This run uses the IHP SG13G2 PDK with a modified .lib file. The gates' delay, capacitance and power values were changed, so the results differ from those of the original IHP SG13G2. The other PDK files (.lef, .gds, wire RC) are unchanged.

**src/rtl/if_pkg.sv**
```systemverilog
// Shared types for the instruction-fetch stage.
// Holds the fetch FSM state encoding and the instruction width.
package if_pkg;

  localparam int ILEN = 32;

  typedef enum logic [2:0] {
    IDLE,
    REQ,
    WAIT,
    DRAIN,
    HALT
  } if_state_e;

endpackage

```
**src/rtl/if_pc_gen.sv**
```systemverilog
// Fetch PC generator: next-fetch pc, in-flight pc_if, increment and redirect.
// Redirect targets are always word-aligned here; misalignment is judged upstream.
module if_pc_gen
  import if_pkg::*;
#(
  parameter int          XLEN     = 32,
  parameter int          IMEM_AW  = 6,
  parameter logic [31:0] RESET_PC = 32'h0000_0000
) (
  input  logic               clk,
  input  logic               rst,
  input  logic               redirect,
  input  logic [XLEN-1:0]    redirect_pc,
  input  logic               advance,
  output logic [XLEN-1:0]    pc,
  output logic [XLEN-1:0]    pc_if,
  output logic [IMEM_AW-1:0] addr
);

  localparam logic [XLEN-1:0] PC0  = XLEN'(RESET_PC);
  localparam logic [XLEN-1:0] STEP = XLEN'(4);

  logic [1:0] unused_lo;

  assign unused_lo = redirect_pc[1:0];
  assign addr      = pc[IMEM_AW+1:2];

  always_ff @(posedge clk or posedge rst) begin
    if (rst) begin
      pc    <= {PC0[XLEN-1:2], 2'b00};
      pc_if <= '0;
    end else begin
      if (advance) begin
        pc_if <= pc;
      end
      // a redirect overrides the increment of a request granted the same edge
      if (redirect) begin
        pc <= {redirect_pc[XLEN-1:2], 2'b00};
      end else if (advance) begin
        pc <= pc + STEP;
      end
    end
  end

endmodule

```
**src/rtl/if_fetch_unit.sv**
```systemverilog
// Fetch stage: FSM, imem handshake and one-entry output register to decode.
// Define IF_MISALIGN_CHK_EN to trap misaligned redirects into a marker + HALT.
module if_fetch_unit
  import if_pkg::*;
#(
  parameter int          XLEN     = 32,
  parameter int          IMEM_AW  = 6,
  parameter logic [31:0] RESET_PC = 32'h0000_0000
) (
  input  logic               clk,
  input  logic               rst,
  input  logic               redirect_valid,
  input  logic [XLEN-1:0]    redirect_pc,
  output logic               imem_req,
  output logic [IMEM_AW-1:0] imem_addr,
  input  logic               imem_gnt,
  input  logic               imem_rvalid,
  input  logic [ILEN-1:0]    imem_rdata,
  output logic               inst_valid,
  output logic [ILEN-1:0]    inst_code,
  output logic [XLEN-1:0]    inst_pc,
  input  logic               inst_ready,
  output logic               inst_misalign
);

  if_state_e state, state_n;

  logic [XLEN-1:0] pc;
  logic [XLEN-1:0] pc_if;
  logic            redir;
  logic            free;
  logic            adv;
  logic            ld_rsp;
  logic            ld_mark;
  logic            clr;
  logic            err_pend;
  logic [XLEN-1:0] err_pc;

  assign redir   = redirect_valid && (state != IDLE);
  assign free    = !inst_valid || inst_ready;
  assign imem_req = (state == REQ) && !err_pend && free;
  assign adv     = imem_req && imem_gnt;
  assign ld_rsp  = (state == WAIT) && imem_rvalid && !redir;
  assign ld_mark = (state == REQ) && err_pend && free && !redir;
  assign clr     = redir
                || (inst_valid && inst_ready && !ld_rsp && !ld_mark);

  if_pc_gen #(
    .XLEN     (XLEN),
    .IMEM_AW  (IMEM_AW),
    .RESET_PC (RESET_PC)
  ) u_pc_gen (
    .clk         (clk),
    .rst         (rst),
    .redirect    (redir),
    .redirect_pc (redirect_pc),
    .advance     (adv),
    .pc          (pc),
    .pc_if       (pc_if),
    .addr        (imem_addr)
  );

`ifdef IF_MISALIGN_CHK_EN
  logic mis;

  assign mis = |redirect_pc[1:0];

  // the unaligned target is kept verbatim for the marker entry
  always_ff @(posedge clk or posedge rst) begin
    if (rst) begin
      err_pend <= 1'b0;
      err_pc   <= '0;
    end else if (redir) begin
      err_pend <= mis;
      err_pc   <= redirect_pc;
    end else if (ld_mark) begin
      err_pend <= 1'b0;
    end
  end
`else
  assign err_pend = 1'b0;
  assign err_pc   = '0;
`endif

  always_ff @(posedge clk or posedge rst) begin
    if (rst) begin
      state <= IDLE;
    end else begin
      state <= state_n;
    end
  end

  always_comb begin
    state_n = state;
    unique case (state)
      IDLE: state_n = REQ;
      REQ: begin
        if (redir) begin
          state_n = adv ? DRAIN : REQ;
        end else if (ld_mark) begin
          state_n = HALT;
        end else if (adv) begin
          state_n = WAIT;
        end
      end
      WAIT: begin
        if (imem_rvalid) begin
          state_n = REQ;
        end else if (redir) begin
          state_n = DRAIN;
        end
      end
      DRAIN: begin
        if (imem_rvalid) begin
          state_n = REQ;
        end
      end
      HALT: begin
        if (redir) begin
          state_n = REQ;
        end
      end
      default: state_n = IDLE;
    endcase
  end

  always_ff @(posedge clk or posedge rst) begin
    if (rst) begin
      inst_valid    <= 1'b0;
      inst_code     <= '0;
      inst_pc       <= '0;
      inst_misalign <= 1'b0;
    end else begin
      unique case (1'b1)
        ld_rsp: begin
          inst_valid    <= 1'b1;
          inst_code     <= imem_rdata;
          inst_pc       <= pc_if;
          inst_misalign <= 1'b0;
        end
        ld_mark: begin
          inst_valid    <= 1'b1;
          inst_code     <= '0;
          inst_pc       <= err_pc;
          inst_misalign <= 1'b1;
        end
        clr: begin
          inst_valid    <= 1'b0;
          inst_code     <= '0;
          inst_pc       <= '0;
          inst_misalign <= 1'b0;
        end
        default: ;
      endcase
    end
  end

endmodule

```
**config.mk**
```make
export PLATFORM = ihp-sg13g2
export DESIGN_NAME = if_fetch_unit
export DESIGN_NICKNAME = d
export VERILOG_FILES = /design/src/rtl/if_pkg.sv /design/src/rtl/if_pc_gen.sv /design/src/rtl/if_fetch_unit.sv
export SDC_FILE = /design/constraint.sdc
export NUM_CORES = 1
export LEC_CHECK = 0
export BUFFER_PORTS_ARGS = -buffer_cell sg13g2_buf_2
export CAP_MARGIN = 10
export CORE_ASPECT_RATIO = 1.25
export CORE_UTILIZATION = 28
export DETAILED_ROUTE_END_ITERATION = 7
export GPL_ROUTABILITY_DRIVEN = 0
export HOLD_SLACK_MARGIN = 0.06
export LIB_FILES = /design/modified/sg13g2_stdcell_typ_1p20V_25C.lib
export SYNTH_ARGS = -nofsm -noshare
export SYNTH_HDL_FRONTEND = slang
export SYNTH_HIERARCHICAL = 1
export SYNTH_SLANG_ARGS = --single-unit
```
**constraint.sdc**
```tcl
create_clock -name clk -period 4.35 [get_ports clk]
set_input_delay 0.435 -clock clk [delete_from_list [all_inputs] [get_ports clk]]
set_output_delay 0.435 -clock clk [all_outputs]
set_load 0.1 [all_outputs]
```
**ihp-sg13g2_excerpts/config.mk**
```make
# Some lines of ihp-sg13g2/config.mk
# The design's config.mk overrides what is set with ?=.
export DONT_USE_CELLS += \
sg13g2_lgcp_1 \
sg13g2_sighold \
sg13g2_slgcp_1 \
sg13g2_dfrbp_2
export CORE_MARGIN ?= 17.5
export PLACE_DENSITY ?= 0.65
export MIN_ROUTING_LAYER    ?= Metal2
export MAX_ROUTING_LAYER    ?= Metal5
```
**ihp-sg13g2_excerpts/tech.lef**
```lef
# Some lines of ihp-sg13g2/lef/sg13g2_tech.lef
LAYER Metal2
  TYPE ROUTING ;
  DIRECTION VERTICAL ;
  PITCH 0.48 ;
  WIDTH 0.20 ;
END Metal2
LAYER Metal3
  TYPE ROUTING ;
  DIRECTION HORIZONTAL ;
  PITCH 0.42 ;
  WIDTH 0.20 ;
END Metal3
LAYER Metal4
  TYPE ROUTING ;
  DIRECTION VERTICAL ;
  PITCH 0.48 ;
  WIDTH 0.20 ;
END Metal4
LAYER Metal5
  TYPE ROUTING ;
  DIRECTION HORIZONTAL ;
  PITCH 0.42 ;
  WIDTH 0.20 ;
END Metal5
# Some lines of ihp-sg13g2/lef/sg13g2_stdcell.lef
SITE CoreSite
  CLASS CORE ;
  SIZE 0.48 BY 3.78 ;
END CoreSite
```
**ihp-sg13g2_excerpts/setRC.tcl**
```tcl
# Some lines of ihp-sg13g2/setRC.tcl
# Resistance in kohm and capacitance in pF, per um of wire. Final timing uses extracted values instead.
set_layer_rc -layer Metal2 -resistance 2.53519E-03 -capacitance 1.69121E-04
set_layer_rc -layer Metal3 -resistance 1.54329E-03 -capacitance 1.82832E-04
set_layer_rc -layer Metal4 -resistance 6.31424E-04 -capacitance 1.66454E-04
set_layer_rc -layer Metal5 -resistance 6.84051E-04 -capacitance 8.57431E-05
set_wire_rc -signal -resistance 2.07259E-03 -capacitance 1.73072E-04
set_wire_rc -clock -resistance 2.48603E-03 -capacitance 1.44812E-04
```
**ihp-sg13g2_excerpts/modified/cells.lib**
```liberty
/* modified .lib (not the original values) */
/* An excerpt, not the whole library; the values are the modified ones that the flow read. It holds,
   for a selection of cell families, the type with the most total area after synthesis of the first
   run. It also covers part of the worst setup path after synthesis of the first run. Some of that
   path's arcs have their delay table, with only the index points near the path's slews and loads.
   Of an arc's conditions, only those that set its delay on the path are kept. The other tables are
   samples, cut to their first index points. Other cells, attributes and tables are omitted. */
/* /design/modified/sg13g2_stdcell_typ_1p20V_25C.lib (modified) */
library (sg13g2_stdcell_typ_1p20V_25C) {
  delay_model : table_lookup;
  capacitive_load_unit (1,pf);
  leakage_power_unit : "1pW";
  time_unit : "1ns";
  voltage_unit : "1V";
  nom_voltage : 1.2;
  power_lut_template (POWER_7x7ds1) {
    variable_1 : input_transition_time;
    variable_2 : total_output_net_capacitance;
  }
  lu_table_template (TIMING_DELAY_7x7ds1) {
    variable_1 : input_net_transition;
    variable_2 : total_output_net_capacitance;
  }
  power_lut_template (passive_POWER_7x1ds1) {
    variable_1 : input_transition_time;
  }
  cell (sg13g2_a21o_1) {
    area : 12.7008;
    pin (X) {
      direction : "output";
      function : "((A1*A2)+B1)";
      max_capacitance : 0.3;
      timing () {
        related_pin : "A2";
        timing_sense : positive_unate;
        timing_type : combinational;
        when : "!B1";
        cell_rise (TIMING_DELAY_7x7ds1) {
          index_1 ("0.3294, 0.6408, 1.263");
          index_2 ("0.001, 0.0234");
          values ( \
            "0.27173, 0.384326", \
            "0.352754, 0.473168", \
            "0.462465, 0.60009" \
          );
        }
      }
    }
    pin (A1) {
      direction : "input";
      capacitance : 0.00277193;
    }
    pin (A2) {
      direction : "input";
      capacitance : 0.00286349;
    }
    pin (B1) {
      direction : "input";
      capacitance : 0.00268426;
    }
  }
  cell (sg13g2_a21oi_1) {
    area : 9.072;
    cell_leakage_power : 70.9757;
    pin (Y) {
      direction : "output";
      function : "!((A1*A2)+B1)";
      max_capacitance : 0.3;
    }
    pin (A1) {
      direction : "input";
      capacitance : 0.0030742;
    }
    pin (A2) {
      direction : "input";
      capacitance : 0.00311048;
    }
    pin (B1) {
      direction : "input";
      capacitance : 0.00293586;
    }
  }
  cell (sg13g2_and3_1) {
    area : 12.7008;
    cell_leakage_power : 102.663;
    pin (X) {
      direction : "output";
      function : "(A*B*C)";
      max_capacitance : 0.3;
      timing () {
        related_pin : "B";
        timing_sense : positive_unate;
        timing_type : combinational;
        cell_rise (TIMING_DELAY_7x7ds1) {
          index_1 ("0.0966, 0.174");
          index_2 ("0.001, 0.0234");
          values ( \
            "0.198565, 0.315133", \
            "0.233411, 0.352526" \
          );
        }
      }
    }
    pin (A) {
      direction : "input";
      capacitance : 0.00233286;
    }
    pin (B) {
      direction : "input";
      capacitance : 0.00231326;
    }
    pin (C) {
      direction : "input";
      capacitance : 0.00232068;
    }
  }
  cell (sg13g2_buf_1) {
    area : 7.2576;
    cell_leakage_power : 67.2934;
    pin (X) {
      direction : "output";
      function : "A";
      max_capacitance : 0.3;
    }
    pin (A) {
      direction : "input";
      capacitance : 0.00183335;
    }
  }
  cell (sg13g2_buf_8) {
    area : 23.5872;
    pin (X) {
      direction : "output";
      function : "A";
      max_capacitance : 2.4;
      timing () {
        related_pin : "A";
        timing_sense : positive_unate;
        timing_type : combinational;
        cell_rise (TIMING_DELAY_7x7ds1) {
          index_1 ("0.0186, 0.0966, 0.174");
          index_2 ("0.001, 0.1872");
          values ( \
            "0.0692793, 0.159602", \
            "0.116161, 0.207942", \
            "0.146662, 0.240877" \
          );
        }
      }
    }
    pin (A) {
      direction : "input";
      capacitance : 0.00693828;
    }
  }
  cell (sg13g2_dfrbpq_1) {
    area : 48.9888;
    cell_leakage_power : 296.099;
    pin (Q) {
      direction : "output";
      function : "IQ";
      max_capacitance : 0.3;
      timing () {
        related_pin : "CLK";
        timing_sense : non_unate;
        timing_type : rising_edge;
        cell_fall (TIMING_DELAY_7x7ds1) {
          index_1 ("0.0186, 0.0966");
          index_2 ("0.108, 0.18");
          values ( \
            "0.424205, 0.594335", \
            "0.464534, 0.635157" \
          );
        }
      }
    }
    pin (CLK) {
      direction : "input";
      capacitance : 0.00196647;
      internal_power () {
        rise_power (passive_POWER_7x1ds1) {
          index_1 ("0.0186, 0.0966");
          values ( \
            "0.0118201, 0.0114067" \
          );
        }
      }
    }
    pin (D) {
      direction : "input";
      capacitance : 0.00100793;
    }
    pin (RESET_B) {
      direction : "input";
      capacitance : 0.00361153;
    }
    ff (IQ,IQN) {
      clear : "RESET_B'";
      clocked_on : "CLK";
      next_state : "D";
    }
  }
  cell (sg13g2_inv_1) {
    area : 5.4432;
    cell_leakage_power : 32.7617;
    pin (Y) {
      direction : "output";
      function : "!(A)";
      max_capacitance : 0.3;
      timing () {
        related_pin : "A";
        timing_sense : negative_unate;
        timing_type : combinational;
        cell_rise (TIMING_DELAY_7x7ds1) {
          index_1 ("0.0186, 0.0966, 0.174");
          index_2 ("0.001, 0.0234");
          values ( \
            "0.0267341, 0.110366", \
            "0.0517834, 0.165593", \
            "0.0642971, 0.209339" \
          );
        }
      }
    }
    pin (A) {
      direction : "input";
      capacitance : 0.00226529;
    }
  }
  cell (sg13g2_mux2_1) {
    area : 18.144;
    cell_leakage_power : 189.681;
    pin (X) {
      direction : "output";
      function : "(!S*A0)+(S*A1)";
      max_capacitance : 0.3;
      timing () {
        related_pin : "A0";
        timing_sense : positive_unate;
        timing_type : combinational;
        cell_rise (TIMING_DELAY_7x7ds1) {
          index_1 ("0.0186, 0.0966, 0.174");
          index_2 ("0.001, 0.0234, 0.039");
          values ( \
            "0.105757, 0.200291, 0.259712", \
            "0.153296, 0.248276, 0.307826", \
            "0.185647, 0.281822, 0.341564" \
          );
        }
      }
    }
    pin (A0) {
      direction : "input";
      capacitance : 0.00261372;
    }
    pin (A1) {
      direction : "input";
      capacitance : 0.00271153;
    }
    pin (S) {
      direction : "input";
      capacitance : 0.00474729;
    }
  }
  cell (sg13g2_nand3_1) {
    area : 9.072;
    cell_leakage_power : 50.5672;
    pin (Y) {
      direction : "output";
      function : "!(A*B*C)";
      max_capacitance : 0.3;
      timing () {
        related_pin : "B";
        timing_sense : negative_unate;
        timing_type : combinational;
        cell_fall (TIMING_DELAY_7x7ds1) {
          index_1 ("0.0186, 0.0966");
          index_2 ("0.001, 0.0234");
          values ( \
            "0.075707, 0.267873", \
            "0.112607, 0.316752" \
          );
        }
      }
      internal_power () {
        related_pin : "C";
        rise_power (POWER_7x7ds1) {
          index_1 ("0.0186, 0.0966");
          index_2 ("0.001, 0.0234");
          values ( \
            "0.00351584, 0.00353366", \
            "0.00319845, 0.00337416" \
          );
        }
      }
    }
    pin (A) {
      direction : "input";
      capacitance : 0.00259179;
    }
    pin (B) {
      direction : "input";
      capacitance : 0.00270854;
    }
    pin (C) {
      direction : "input";
      capacitance : 0.00268125;
    }
  }
  cell (sg13g2_nor2b_1) {
    area : 9.072;
    cell_leakage_power : 101.601;
    pin (Y) {
      direction : "output";
      function : "!(A+!B_N)";
      max_capacitance : 0.3;
    }
    pin (A) {
      direction : "input";
      capacitance : 0.00283578;
    }
    pin (B_N) {
      direction : "input";
      capacitance : 0.00219795;
    }
  }
  cell (sg13g2_nor4_2) {
    area : 21.7728;
    pin (Y) {
      direction : "output";
      function : "!(A+B+C+D)";
      max_capacitance : 0.6;
      timing () {
        related_pin : "A";
        timing_sense : negative_unate;
        timing_type : combinational;
        cell_rise (TIMING_DELAY_7x7ds1) {
          index_1 ("0.0186, 0.0966");
          index_2 ("0.001, 0.0468");
          values ( \
            "0.172366, 0.598477", \
            "0.211823, 0.638786" \
          );
        }
      }
    }
    pin (A) {
      direction : "input";
      capacitance : 0.00558611;
    }
    pin (B) {
      direction : "input";
      capacitance : 0.00554565;
    }
    pin (C) {
      direction : "input";
      capacitance : 0.0055019;
    }
    pin (D) {
      direction : "input";
      capacitance : 0.00536795;
    }
  }
  cell (sg13g2_o21ai_1) {
    area : 9.072;
    cell_leakage_power : 77.2504;
    pin (Y) {
      direction : "output";
      function : "!((A1+A2)*B1)";
      max_capacitance : 0.3;
      timing () {
        related_pin : "A1";
        timing_sense : negative_unate;
        timing_type : combinational;
        cell_rise (TIMING_DELAY_7x7ds1) {
          index_1 ("0.0186, 0.0966, 0.174");
          index_2 ("0.001, 0.0234, 0.039");
          values ( \
            "0.0808782, 0.270589, 0.400491", \
            "0.115371, 0.309799, 0.440043", \
            "0.1378, 0.343356, 0.474077" \
          );
        }
      }
      internal_power () {
        related_pin : "B1";
        rise_power (POWER_7x7ds1) {
          index_1 ("0.0186, 0.0966, 0.174");
          index_2 ("0.001, 0.0234, 0.039");
          values ( \
            "0.00158805, 0.00206962, 0.00206247", \
            "0.00144423, 0.0018483, 0.00188484", \
            "0.00158327, 0.00171265, 0.00184052" \
          );
        }
      }
    }
    pin (A1) {
      direction : "input";
      capacitance : 0.00316926;
    }
    pin (A2) {
      direction : "input";
      capacitance : 0.00314016;
    }
    pin (B1) {
      direction : "input";
      capacitance : 0.00301705;
    }
  }
  cell (sg13g2_or4_1) {
    area : 14.5152;
    cell_leakage_power : 75.7065;
    pin (X) {
      direction : "output";
      function : "(A+B+C+D)";
      max_capacitance : 0.3;
      timing () {
        related_pin : "A";
        timing_sense : positive_unate;
        timing_type : combinational;
        cell_rise (TIMING_DELAY_7x7ds1) {
          index_1 ("0.0186, 0.0966, 0.174");
          index_2 ("0.001, 0.0234, 0.039");
          values ( \
            "0.070252, 0.142679, 0.188631", \
            "0.115055, 0.187323, 0.233291", \
            "0.146015, 0.219567, 0.265367" \
          );
        }
      }
    }
    pin (A) {
      direction : "input";
      capacitance : 0.00196677;
    }
    pin (B) {
      direction : "input";
      capacitance : 0.00189783;
    }
    pin (C) {
      direction : "input";
      capacitance : 0.00187294;
    }
    pin (D) {
      direction : "input";
      capacitance : 0.00181054;
    }
  }
  cell (sg13g2_tielo) {
    area : 7.2576;
    cell_leakage_power : 27.767;
    pin (L_LO) {
      direction : "output";
      function : "0";
    }
  }
  cell (sg13g2_xnor2_1) {
    area : 14.5152;
    cell_leakage_power : 112.965;
    pin (Y) {
      direction : "output";
      function : "!(A^B)";
      max_capacitance : 0.3;
      timing () {
        related_pin : "A";
        timing_sense : non_unate;
        timing_type : combinational;
        cell_rise (TIMING_DELAY_7x7ds1) {
          index_1 ("0.0186, 0.0966");
          index_2 ("0.001, 0.0234, 0.039");
          values ( \
            "0.0636434, 0.218106, 0.323326", \
            "0.0958672, 0.255742, 0.361388" \
          );
        }
      }
    }
    pin (A) {
      direction : "input";
      capacitance : 0.00466609;
    }
    pin (B) {
      direction : "input";
      capacitance : 0.0042233;
    }
  }
}
```
Results with the modified .lib:
### The excerpt's cells in the synthesized netlist of the first run

Cells by type:

| cell type | count | total area (um^2) |
|---|---|---|
| dfrbpq_1 | 127 | 6221.6 |
| o21ai_1 | 93 | 843.7 |
| nand3_1 | 91 | 825.6 |
| a21oi_1 | 68 | 616.9 |
| mux2_1 | 30 | 544.3 |
| buf_1 | 38 | 275.8 |
| or4_1 | 12 | 174.2 |
| buf_8 | 7 | 165.1 |
| nor2b_1 | 13 | 117.9 |
| xnor2_1 | 7 | 101.6 |
| inv_1 | 10 | 54.4 |
| and3_1 | 4 | 50.8 |
| a21o_1 | 3 | 38.1 |
| nor4_2 | 1 | 21.8 |
| tielo | 2 | 14.5 |
| other types (17) | 120 | 1150.2 |
| all cells | 626 | 11216.5 |

### Worst setup path after synthesis of the first run, arc by arc

Ideal clock, no wire load.

| launch | value |
|---|---|
| path type | register to register |
| clock arrival at the launching flip-flop | 0.0000 ns |

Arcs:

| cell type | arc | edges | input transition (ns) | fanout | load capacitance (pF) | arc delay (ns) | arrival at the output (ns) |
|---|---|---|---|---|---|---|---|
| dfrbpq_1 | CLK->Q | rise->fall | 0.0000 | 4 | 0.1083 | 0.4152 | 0.4152 |
| nand2b_1 | B->Y | fall->rise | 0.3553 | 3 | 0.0077 | 0.1839 | 0.5992 |
| and3_1 | B->X | rise->rise | 0.1479 | 3 | 0.0124 | 0.2816 | 0.8808 |
| buf_8 | A->X | rise->rise | 0.1060 | 8 | 0.0203 | 0.1294 | 1.0102 |
| nand4_1 | A->Y | rise->fall | 0.0344 | 1 | 0.0029 | 0.1101 | 1.1203 |
| buf_4 | A->X | fall->fall | 0.1896 | 7 | 0.0222 | 0.1780 | 1.2982 |
| nor4_2 | A->Y | fall->rise | 0.0475 | 7 | 0.0206 | 0.3694 | 1.6677 |
| a21o_1 | A2->X | rise->rise | 0.3893 | 1 | 0.0028 | 0.2965 | 1.9642 |
| nand3_1 | B->Y | rise->fall | 0.0538 | 1 | 0.0010 | 0.0925 | 2.0566 |

| end of the path | value |
|---|---|
| data arrival time | 2.0566 ns |
| data required time | 4.2093 ns |
| path slack | 2.1527 ns |

Results with the modified .lib:
==> results.py, run 1 <==
metrics = {
    "timing": {
        "slew_violations": 0,
        "setup_viol": 0,
        "hold_viol_final": 0,
        "layout_min_cycle_time_ps": 2683,
        "clock_skew_ps": 5.738,
        "drv_fanout": 1,
        "rsz0062_at_grt": "false",
        "tns_ps": 0,
        "period_share": 0.6167,
        "slew_headroom": 0.6851,
        "worst_slew_pin_slew_ps": 789.6,
        "hold-worst-slack_ps": 211.1,
        "fmax_ghz": 0.3728,
    },
    "placed_design": {
        "hpwl_um": 18030,
        "io_buffers": 139,
    },
    "cts": {
        "clock_latency_ps": 430,
        "hold_buffers": 0,
        "cts_tree": "built",
        "ctsLongestPathBuffers": 3,
        "cts_root_buffer": "buf_8",
        "htree_levels": 5,
        "cts_resized": 0,
        "clk_pin_slew_ps": 30,
        "cts_buffers": 49,
        "post-cts-setup-buffer-count": 0,
        "cts.sinks": 127,
    },
    "global_route": {
        "grt_pass1_wl_um": 34860,
        "grt_antenna_before_repair": 0,
        "grt_pass1_vias": 5248,
        "grtUsageTotal": 0.05477,
        "grt_start_max_net_pins": 17,
        "grt_remaining_overflow": 0,
    },
    "route": {
        "vias": 5158,
        "routed_wl_um": 22860,
        "drt_iter0_drc": 158,
        "dr.pass1.iters": 4,
        "viasPerCell": 6.090,
        "drc": 0,
        "wl_per_cell_um": 26.99,
        "antenna_left": 0,
    },
    "die": {
        "io_pins": 143,
        "fp-row-count": 58,
        "initial_core_util": 0.2858,
        "die_x_um": 213.6,
        "taps": 0,
        "die_h_um": 258.2,
        "die-area_mm2": 0.05514,
        "coreArea_mm2": 0.03904,
    },
    "setup_path": {
        "endpoint_kind": "flip-flop",
        "crit_buf_inv": 2,
        "crit_fanout": 8,
        "required_ps": 4640,
        "cp_cell_sequence": "nor2b_1 > and3_1 > nand4_1 > or4_1 > buf_1 > buf_1 > or4_1 > nand3_1",
        "worstPathArrival_ps": 2970,
        "regToRegSetupSlack_ps": 1670,
        "slowest_stage": "nand4_1",
        "crit_type": "flip-flop to flip-flop",
        "critPathTopFamily": "simple AND/OR/NAND/NOR gates",
        "slowest_delay_ps": 570,
        "cp-start-kind": "flip-flop",
    },
    "run_status": {
        "violations": "fanout limit",
        "status": "finished, violations left",
    },
    "yosys": {
        "synth_area_mm2": 0.01116,
        "ys_warn_count": 4,
        "syn_inst": 618,
        "synth.avg_cell_area_um2": 18.06,
    },
    "cells_and_area": {
        "final_cell_mix": "buf_2 (143), dfrbpq_1 (127), buf_1 (94)",
        "layout_commonest_cell": "buf_2",
        "drive_above_1_share": 0.2302,
        "fin_util": 0.3591,
        "areaGrowthSynthToFinish_pct": 25.66,
        "layout.nets": 918,
        "diodes": 0,
    },
    "job": {
        "cap_violations": 0,
    },
    "worst_hold_path": {
        "worstHoldPathType": "input port to flip-flop",
    },
    "power_and_ir_drop": {
        "max-vdd-ir-drop_mv": 3.116,
        "p_per_area_mw_per_mm2": 289.6,
        "p_leak_nw": 816.0,
    },
}
state kept, by name (all words and copies together) (netlist names):
name            cells
inst_code          32
inst_pc            32
u_pc_gen/pc        30
u_pc_gen/pc_if     30
state               2
inst_valid          1
path summary, 6_finish.rpt:
path	end	cells past startpoint	start
worst max register to register	u_pc_gen/pc[24]$_DFFE_PP0P_	8	state[0]$_DFFE_PP0P_
min in group asynchronous	u_pc_gen/pc[23]$_DFFE_PP0P_	2	rst
worst min register to register	u_pc_gen/pc_if[2]$_DFFE_PP0P_	2	u_pc_gen/pc_if[2]$_DFFE_PP0P_
worst max-delay path	u_pc_gen/pc[24]$_DFFE_PP0P_	8	state[0]$_DFFE_PP0P_
max in group asynchronous	inst_code[9]$_DFFE_PP0P_	6	rst
worst min-delay path	u_pc_gen/pc[3]$_DFFE_PP0P_	3	redirect_pc[3]
layout make-up:
class                           count  area (um^2)
Fill cell                        2505        25020
Multi-Input combinational cell    421         4240
Timing Repair Buffer              236         1970
Clock buffer                       50         1513
Inverter                           10        54.43
Tie cell                            3        21.77
Sequential cell                   127         6222
metrics by stage:
stage,power [mW],worst slack (ps),std cells,area (um^2)
after floorplan,2.280,2153,619,11170
after global routing,4.202,1416,847,14020
after CTS,4.095,1665,847,14020
after detailed placement,2.380,1495,797,12510
final,4.061,1667,847,14020
after global placement,2.374,1520,797,12510
per-layer routing:
metal | part of all wire | wire (um) | up-vias | track usage
Metal5 | 0.00092 | 21 | - | 0
Metal4 | 0.018 | 420 | 2 | 0.0002404
Metal3 | 0.46 | 10430 | 101 | 0.08856
Metal2 | 0.52 | 11990 | 2290 | 0.1348
Metal1 | - | - | 2765 | -
tightest hold or removal path: stages:
cell     delay [ps]
buf_2            70
nand2_1          50
o21ai_1          50
where the power goes:
group / total [mW] / internal (mW) / switching (mW)
registers: 1.99 / 1.92 / 0.0719
logic: 0.373 / 0.168 / 0.205
clock network: 1.70 / 1.35 / 0.347
total: 4.06 / 3.44 / 0.624
(Power assumes the default switching activity.)
==> run 2, diff against run 1 <==
==> constraint.sdc (replaced) <==
create_clock -name clk -period 2.4 [get_ports clk]
set_input_delay 0.24 -clock clk [delete_from_list [all_inputs] [get_ports clk]]
set_output_delay 0.24 -clock clk [all_outputs]
set_load 0.1 [all_outputs]
Results with the modified .lib:
==> run 2 against run 1 <==
The run still ends with fanout limit unresolved. First-iteration DRC count rose by 20%. Critical path depth fell by 1. Largest power group unchanged. Critical endpoint is now u_pc_gen/pc[12]$_DFFE_PP0P_. Power increased by 83%.
==> results.py, run 2 (same netlist as run 1, synthesis figures left out) <==
metrics = {
    "setup_path": {
        "endpoint_kind": "flip-flop",
        "cp_cell_sequence": "nor2b_1 > and3_1 > nand4_1 > buf_1 > nor3_1 > a21o_1 > nand3_1",
        "critPathTopFamily": "simple AND/OR/NAND/NOR gates",
        "worstPathArrival_ps": 2390,
        "critical_path.startpoint": "state[0]$_DFFE_PP0P_",
        "crit_buf_inv": 1,
        "slowest_delay_ps": 320,
        "slowest_stage": "nand4_1",
        "r2r_start": "state[0]$_DFFE_PP0P_",
        "crit_fanout": 5,
        "crit_type": "flip-flop to flip-flop",
        "cp-start-kind": "flip-flop",
        "required_ps": 2690,
    },
    "cells_and_area": {
        "drive_above_1_share": 0.2272,
        "layout.nets": 969,
        "layout_commonest_cell": "buf_2",
        "fin_area_mm2": 0.01476,
        "largestRegisters": "inst_code (32), inst_pc (32)",
        "areaGrowthSynthToFinish_pct": 32.29,
        "instances_no_fill": 898,
        "final_cell_mix": "buf_2 (152), dfrbpq_1 (127), buf_1 (97)",
        "diodes": 0,
    },
    "timing": {
        "hold_viol_final": 0,
        "rsz0062_at_grt": "false",
        "drv_fanout": 1,
        "slew_headroom": 0.7614,
        "worst_slew_pin_slew_ps": 598.2,
        "layout_min_cycle_time_ps": 2107,
        "clock_skew_ps": 9.088,
        "setup_viol": 0,
        "period_share": 0.8778,
        "slew_violations": 0,
        "fmax_ghz": 0.4747,
        "tns_ps": 0,
        "setup_slack_ps": 293.3,
    },
    "die": {
        "io_pins": 143,
        "initial_core_util": 0.2858,
        "die_x_um": 213.6,
        "die-area_mm2": 0.05514,
        "die_h_um": 258.2,
        "taps": 0,
        "coreArea_mm2": 0.03904,
        "fp-row-count": 58,
    },
    "global_route": {
        "grt_pass1_wl_um": 37950,
        "grt_pass1_vias": 5580,
        "grt_antenna_before_repair": 0,
        "grtUsageTotal": 0.05953,
        "grt_remaining_overflow": 0,
        "grt_start_max_net_pins": 17,
    },
    "route": {
        "antenna_left": 0,
        "wl_per_cell_um": 27.36,
        "dr_wl_metal4_um": 361,
        "drt_iter0_drc": 190,
        "viasPerCell": 6.007,
        "wl_metal2_um": 13430,
        "routed_wl_um": 24570,
        "drc": 0,
        "vias": 5394,
        "dr.pass1.iters": 4,
        "metal3WireLength_um": 10780,
    },
    "cts": {
        "cts_buffers": 49,
        "cts_root_buffer": "buf_8",
        "clk_pin_slew_ps": 30,
        "clock_latency_ps": 430,
        "cts.sinks": 127,
        "ctsLongestPathBuffers": 3,
        "cts_resized": 0,
        "cts_tree": "built",
        "htree_levels": 5,
    },
    "placed_design": {
        "post-place-ws_ps": 164.1,
        "placed_area_mm2": 0.01260,
        "numPlacedInstances": 808,
        "io_buffers": 139,
        "hpwl_um": 19120,
    },
    "job": {
        "cap_violations": 0,
    },
    "worst_hold_path": {
        "min-delay-start": "imem_rdata[10]",
        "worstHoldPathType": "input port to flip-flop",
    },
    "run_status": {
        "violations": "fanout limit",
        "status": "finished, violations left",
    },
    "power_and_ir_drop": {
        "p_leak_nw": 804.3,
        "p_per_area_mw_per_mm2": 504.0,
        "max-vdd-ir-drop_mv": 6.517,
    },
}
run 2: final timing paths:
| path | endpoint | slack (ps) | depth (start not counted) |
|---|---|---|---|
| worst max-delay path | u_pc_gen/pc[12]$_DFFE_PP0P_ | 290 | 7 |
| worst min-delay path | inst_code[10]$_DFFE_PP0P_ | 70 | 3 |
| worst max register to register | u_pc_gen/pc[12]$_DFFE_PP0P_ | 290 | 7 |
| worst min register to register | u_pc_gen/pc_if[2]$_DFFE_PP0P_ | 330 | 2 |
| max in group asynchronous | u_pc_gen/pc[18]$_DFFE_PP0P_ | 1560 | 5 |
| min in group asynchronous | inst_pc[26]$_DFFE_PP0P_ | 150 | 2 |
run 2: layer usage:
| layer | part of all wire | global-route usage | vias to the layer above |
|---|---|---|---|
| Metal4 | 0.015 | 0.0005610 | 0 |
| Metal3 | 0.44 | 0.09138 | 59 |
| Metal5 | 0 | 0 | - |
| Metal1 | - | - | 2872 |
| Metal2 | 0.55 | 0.1524 | 2463 |
run 2: layout make-up:
type / count / area [um^2]
inverter: 10 / 54.43
sequential: 127 / 6222
multi-input combinational: 421 / 4240
fill: 2446 / 24280
timing repair buffer: 287 / 2711
tie: 3 / 21.77
clock buffer: 50 / 1513
run 2: worst register-to-register path, stage delays in order, from the launching register on:
cell      delay (ps)
dfrbpq_1         230
nor2b_1          210
and3_1           280
nand4_1          320
buf_1            210
nor3_1           320
a21o_1           290
nand3_1          100
run 2: power by group:
group | switching (mW) | internal, mW
Combinational | 0.385 | 0.354
Clock | 0.640 | 2.45
Sequential | 0.138 | 3.47
run 2: timing repair:
| action | 4_1_cts | 5_1_grt |
|---|---|---|
| endpoints found under the setup margin | 0 | 5 |
| hold buffers | 36 | 3 |
| endpoints found under the hold margin | 36 | 3 |
| setup buffers | 0 | 1 |
run 2: stage by stage:
stage            util  hold slack (ps)  power [mW]
2_1_floorplan       -            298.6       4.133
3_3_place_gp   0.3228            319.4       4.322
3_5_place_dp   0.3228            322.3       4.332
4_1_cts        0.3766            60.90       7.488
5_1_grt        0.3781            61.12       7.698
6_report       0.3781            70.03       7.440
==> run 3, diff against run 2 <==
--- a/config.mk
+++ b/config.mk
@@ -5,7 +5,8 @@
 export SDC_FILE = /design/constraint.sdc
 export NUM_CORES = 1
 export LEC_CHECK = 0
-export BUFFER_PORTS_ARGS = -buffer_cell sg13g2_buf_2
+export ABC_AREA = 1
+export BUFFER_PORTS_ARGS = -buffer_cell sg13g2_buf_4
 export CAP_MARGIN = 10
 export CORE_ASPECT_RATIO = 1.25
 export CORE_UTILIZATION = 28
Results with the modified .lib:
==> run 3 against run 2 <==
The flow finishes with violations (fanout limit, setup timing). Worst hold slack improved by 34 ps. Core utilization is 0.58 points higher. Flip-flop and latch count did not move. Register-to-register slack worse by 950 ps. Critical path type unchanged. Largest cell class unchanged.
==> results.py, run 3 <==
metrics = {
    "timing": {
        "worst_slew_pin_slew_ps": 304.0,
        "slew_headroom": 0.8788,
        "drv_fanout": 1,
        "tns_ps": -4893,
        "fmax_ghz": 0.3274,
        "rsz0062_at_grt": "true",
        "layout_min_cycle_time_ps": 3054,
        "slew_violations": 0,
        "setup_viol": 11,
        "hold_viol_final": 0,
        "period_share": 1.273,
        "clock_skew_ps": 7.158,
        "setup_slack_ps": -654.0,
    },
    "global_route": {
        "grt_pass1_vias": 5623,
        "grt_remaining_overflow": 0,
        "grt_start_max_net_pins": 17,
        "grt_pass1_wl_um": 38280,
        "grtUsageTotal": 0.05862,
        "grt_antenna_before_repair": 0,
    },
    "die": {
        "die-area_mm2": 0.05687,
        "taps": 0,
        "coreArea_mm2": 0.04046,
        "die_h_um": 262.3,
        "io_pins": 143,
        "initial_core_util": 0.2859,
        "fp-row-count": 59,
        "die_x_um": 216.8,
    },
    "setup_path": {
        "cp-start-kind": "flip-flop",
        "crit_type": "flip-flop to flip-flop",
        "required_ps": 2680,
        "endpoint_kind": "flip-flop",
        "r2r_cells": 20,
        "worstPathArrival_ps": 3340,
        "crit_buf_inv": 4,
        "critPathTopFamily": "simple AND/OR/NAND/NOR gates",
        "cp_cell_sequence": "nand2_2 > nor2b_2 > nand4_1 > buf_2 > nor2b_2 > nand4_1 > buf_2 > nor2b_2 > nand4_1 > buf_2 > nor2b_2 > nand4_1 > nor2b_2 > nand4_1 > nor2b_2 > buf_1 > nand3_1 > xnor2_1 > nand2_1 > nand3_1",
        "cp.depth": 20,
        "slowest_stage": "nand4_1",
        "slowest_delay_ps": 220,
        "crit_fanout": 3,
        "crit_top_cell": "nor2b_2",
    },
    "yosys": {
        "syn_inst": 730,
        "synth_area_mm2": 0.01157,
        "synth.avg_cell_area_um2": 15.85,
        "ys_warn_count": 4,
    },
    "power_and_ir_drop": {
        "total_power_mw": 8.941,
        "p_per_area_mw_per_mm2": 575.5,
        "max-vdd-ir-drop_mv": 6.301,
        "p_leak_nw": 830.2,
    },
    "placed_design": {
        "post-place-ws_ps": -594.7,
        "io_buffers": 139,
        "hpwl_um": 19000,
        "numPlacedInstances": 940,
    },
    "route": {
        "metal3WireLength_um": 10800,
        "vias": 5365,
        "drc": 0,
        "antenna_left": 0,
        "drt_iter0_drc": 222,
        "dr_wl_metal4_um": 316,
        "routed_wl_um": 24380,
        "wl_per_cell_um": 24.28,
        "dr.pass1.iters": 4,
        "viasPerCell": 5.344,
        "wl_metal2_um": 13260,
    },
    "cells_and_area": {
        "diodes": 0,
        "final_cell_mix": "nand2_1 (154), buf_4 (139), dfrbpq_1 (122)",
        "layout_commonest_cell": "nand2_1",
        "layout.nets": 1074,
        "drive_above_1_share": 0.2779,
        "areaGrowthSynthToFinish_pct": 34.26,
        "instances_no_fill": 1004,
        "largestRegisters": "inst_code (32), inst_pc (32)",
        "fillers": 2582,
    },
    "cts": {
        "clk_pin_slew_ps": 30,
        "clock_latency_ps": 430,
        "htree_levels": 5,
        "ctsLongestPathBuffers": 3,
        "cts_buffers": 49,
        "cts.sinks": 127,
        "cts_root_buffer": "buf_8",
        "cts_tree": "built",
    },
    "worst_hold_path": {
        "worstHoldPathCells": 3,
        "worstHoldPathType": "input port to flip-flop",
    },
    "run_status": {
        "status": "finished, violations left",
        "violations": "fanout limit, setup timing",
    },
    "job": {
        "cap_violations": 0,
    },
}
run 3: through the flow:
stage	hold slack (ps)	area, um^2	utilization
after detailed placement	362.0	13890	0.3432
after CTS	69.67	15480	0.3824
after global routing	88.13	15530	0.3839
final	103.6	15530	0.3839
after floorplan	341.3	11590	-
after global placement	355.4	13890	0.3432
run 3: layer usage:
layer / part of all wire / global-route usage / up-vias
Metal5: 0.00025 / 0 / -
Metal4: 0.013 / 0 / 2
Metal3: 0.44 / 0.09219 / 52
Metal2: 0.54 / 0.1484 / 2352
Metal1: - / - / 2959
run 3: what timing repair did:
item,in CTS,in global routing
setup buffers,8,8
setup endpoints to repair,10,14
pin swaps,2,3
endpoints found under the hold margin,1,0
hold buffers,1,0
gates resized for setup,1,4
run 3: tightest hold or removal path, stage by stage:
cell	delay [ps]
buf_4	70
nand2_1	50
nand3_1	110
run 3: area by class of cell:
cell class                 instances  area, um^2  area share
timing repair buffer             269        3005      0.1934
clock buffer                      51        1520     0.09787
multi-input combinational        454        4211      0.2711
tie                                3       21.77    0.001402
sequential                       127        6231      0.4011
inverter                         100       546.1     0.03516
run 3: power by group:
part           total (mW)  internal [mW]  switching (mW)
clock network        3.12           2.46           0.659
logic                1.78          0.724            1.06
registers            4.04           3.83           0.216
run 3: final timing paths:
kind,to,startpoint,slack (ps)
worst max-delay path,u_pc_gen/pc[30]$_DFFE_PP0P_,u_pc_gen/pc[3]$_DFFE_PP0P_,-650
worst min-delay path,u_pc_gen/pc[30]$_DFFE_PP0P_,redirect_pc[30],100
worst max register to register,u_pc_gen/pc[30]$_DFFE_PP0P_,u_pc_gen/pc[3]$_DFFE_PP0P_,-650
worst min register to register,u_pc_gen/pc_if[2]$_DFFE_PP0P_,u_pc_gen/pc_if[2]$_DFFE_PP0P_,370
max in group asynchronous,inst_pc[5]$_DFFE_PP0P_,rst,1490
min in group asynchronous,u_pc_gen/pc_if[14]$_DFFE_PP0P_,rst,180
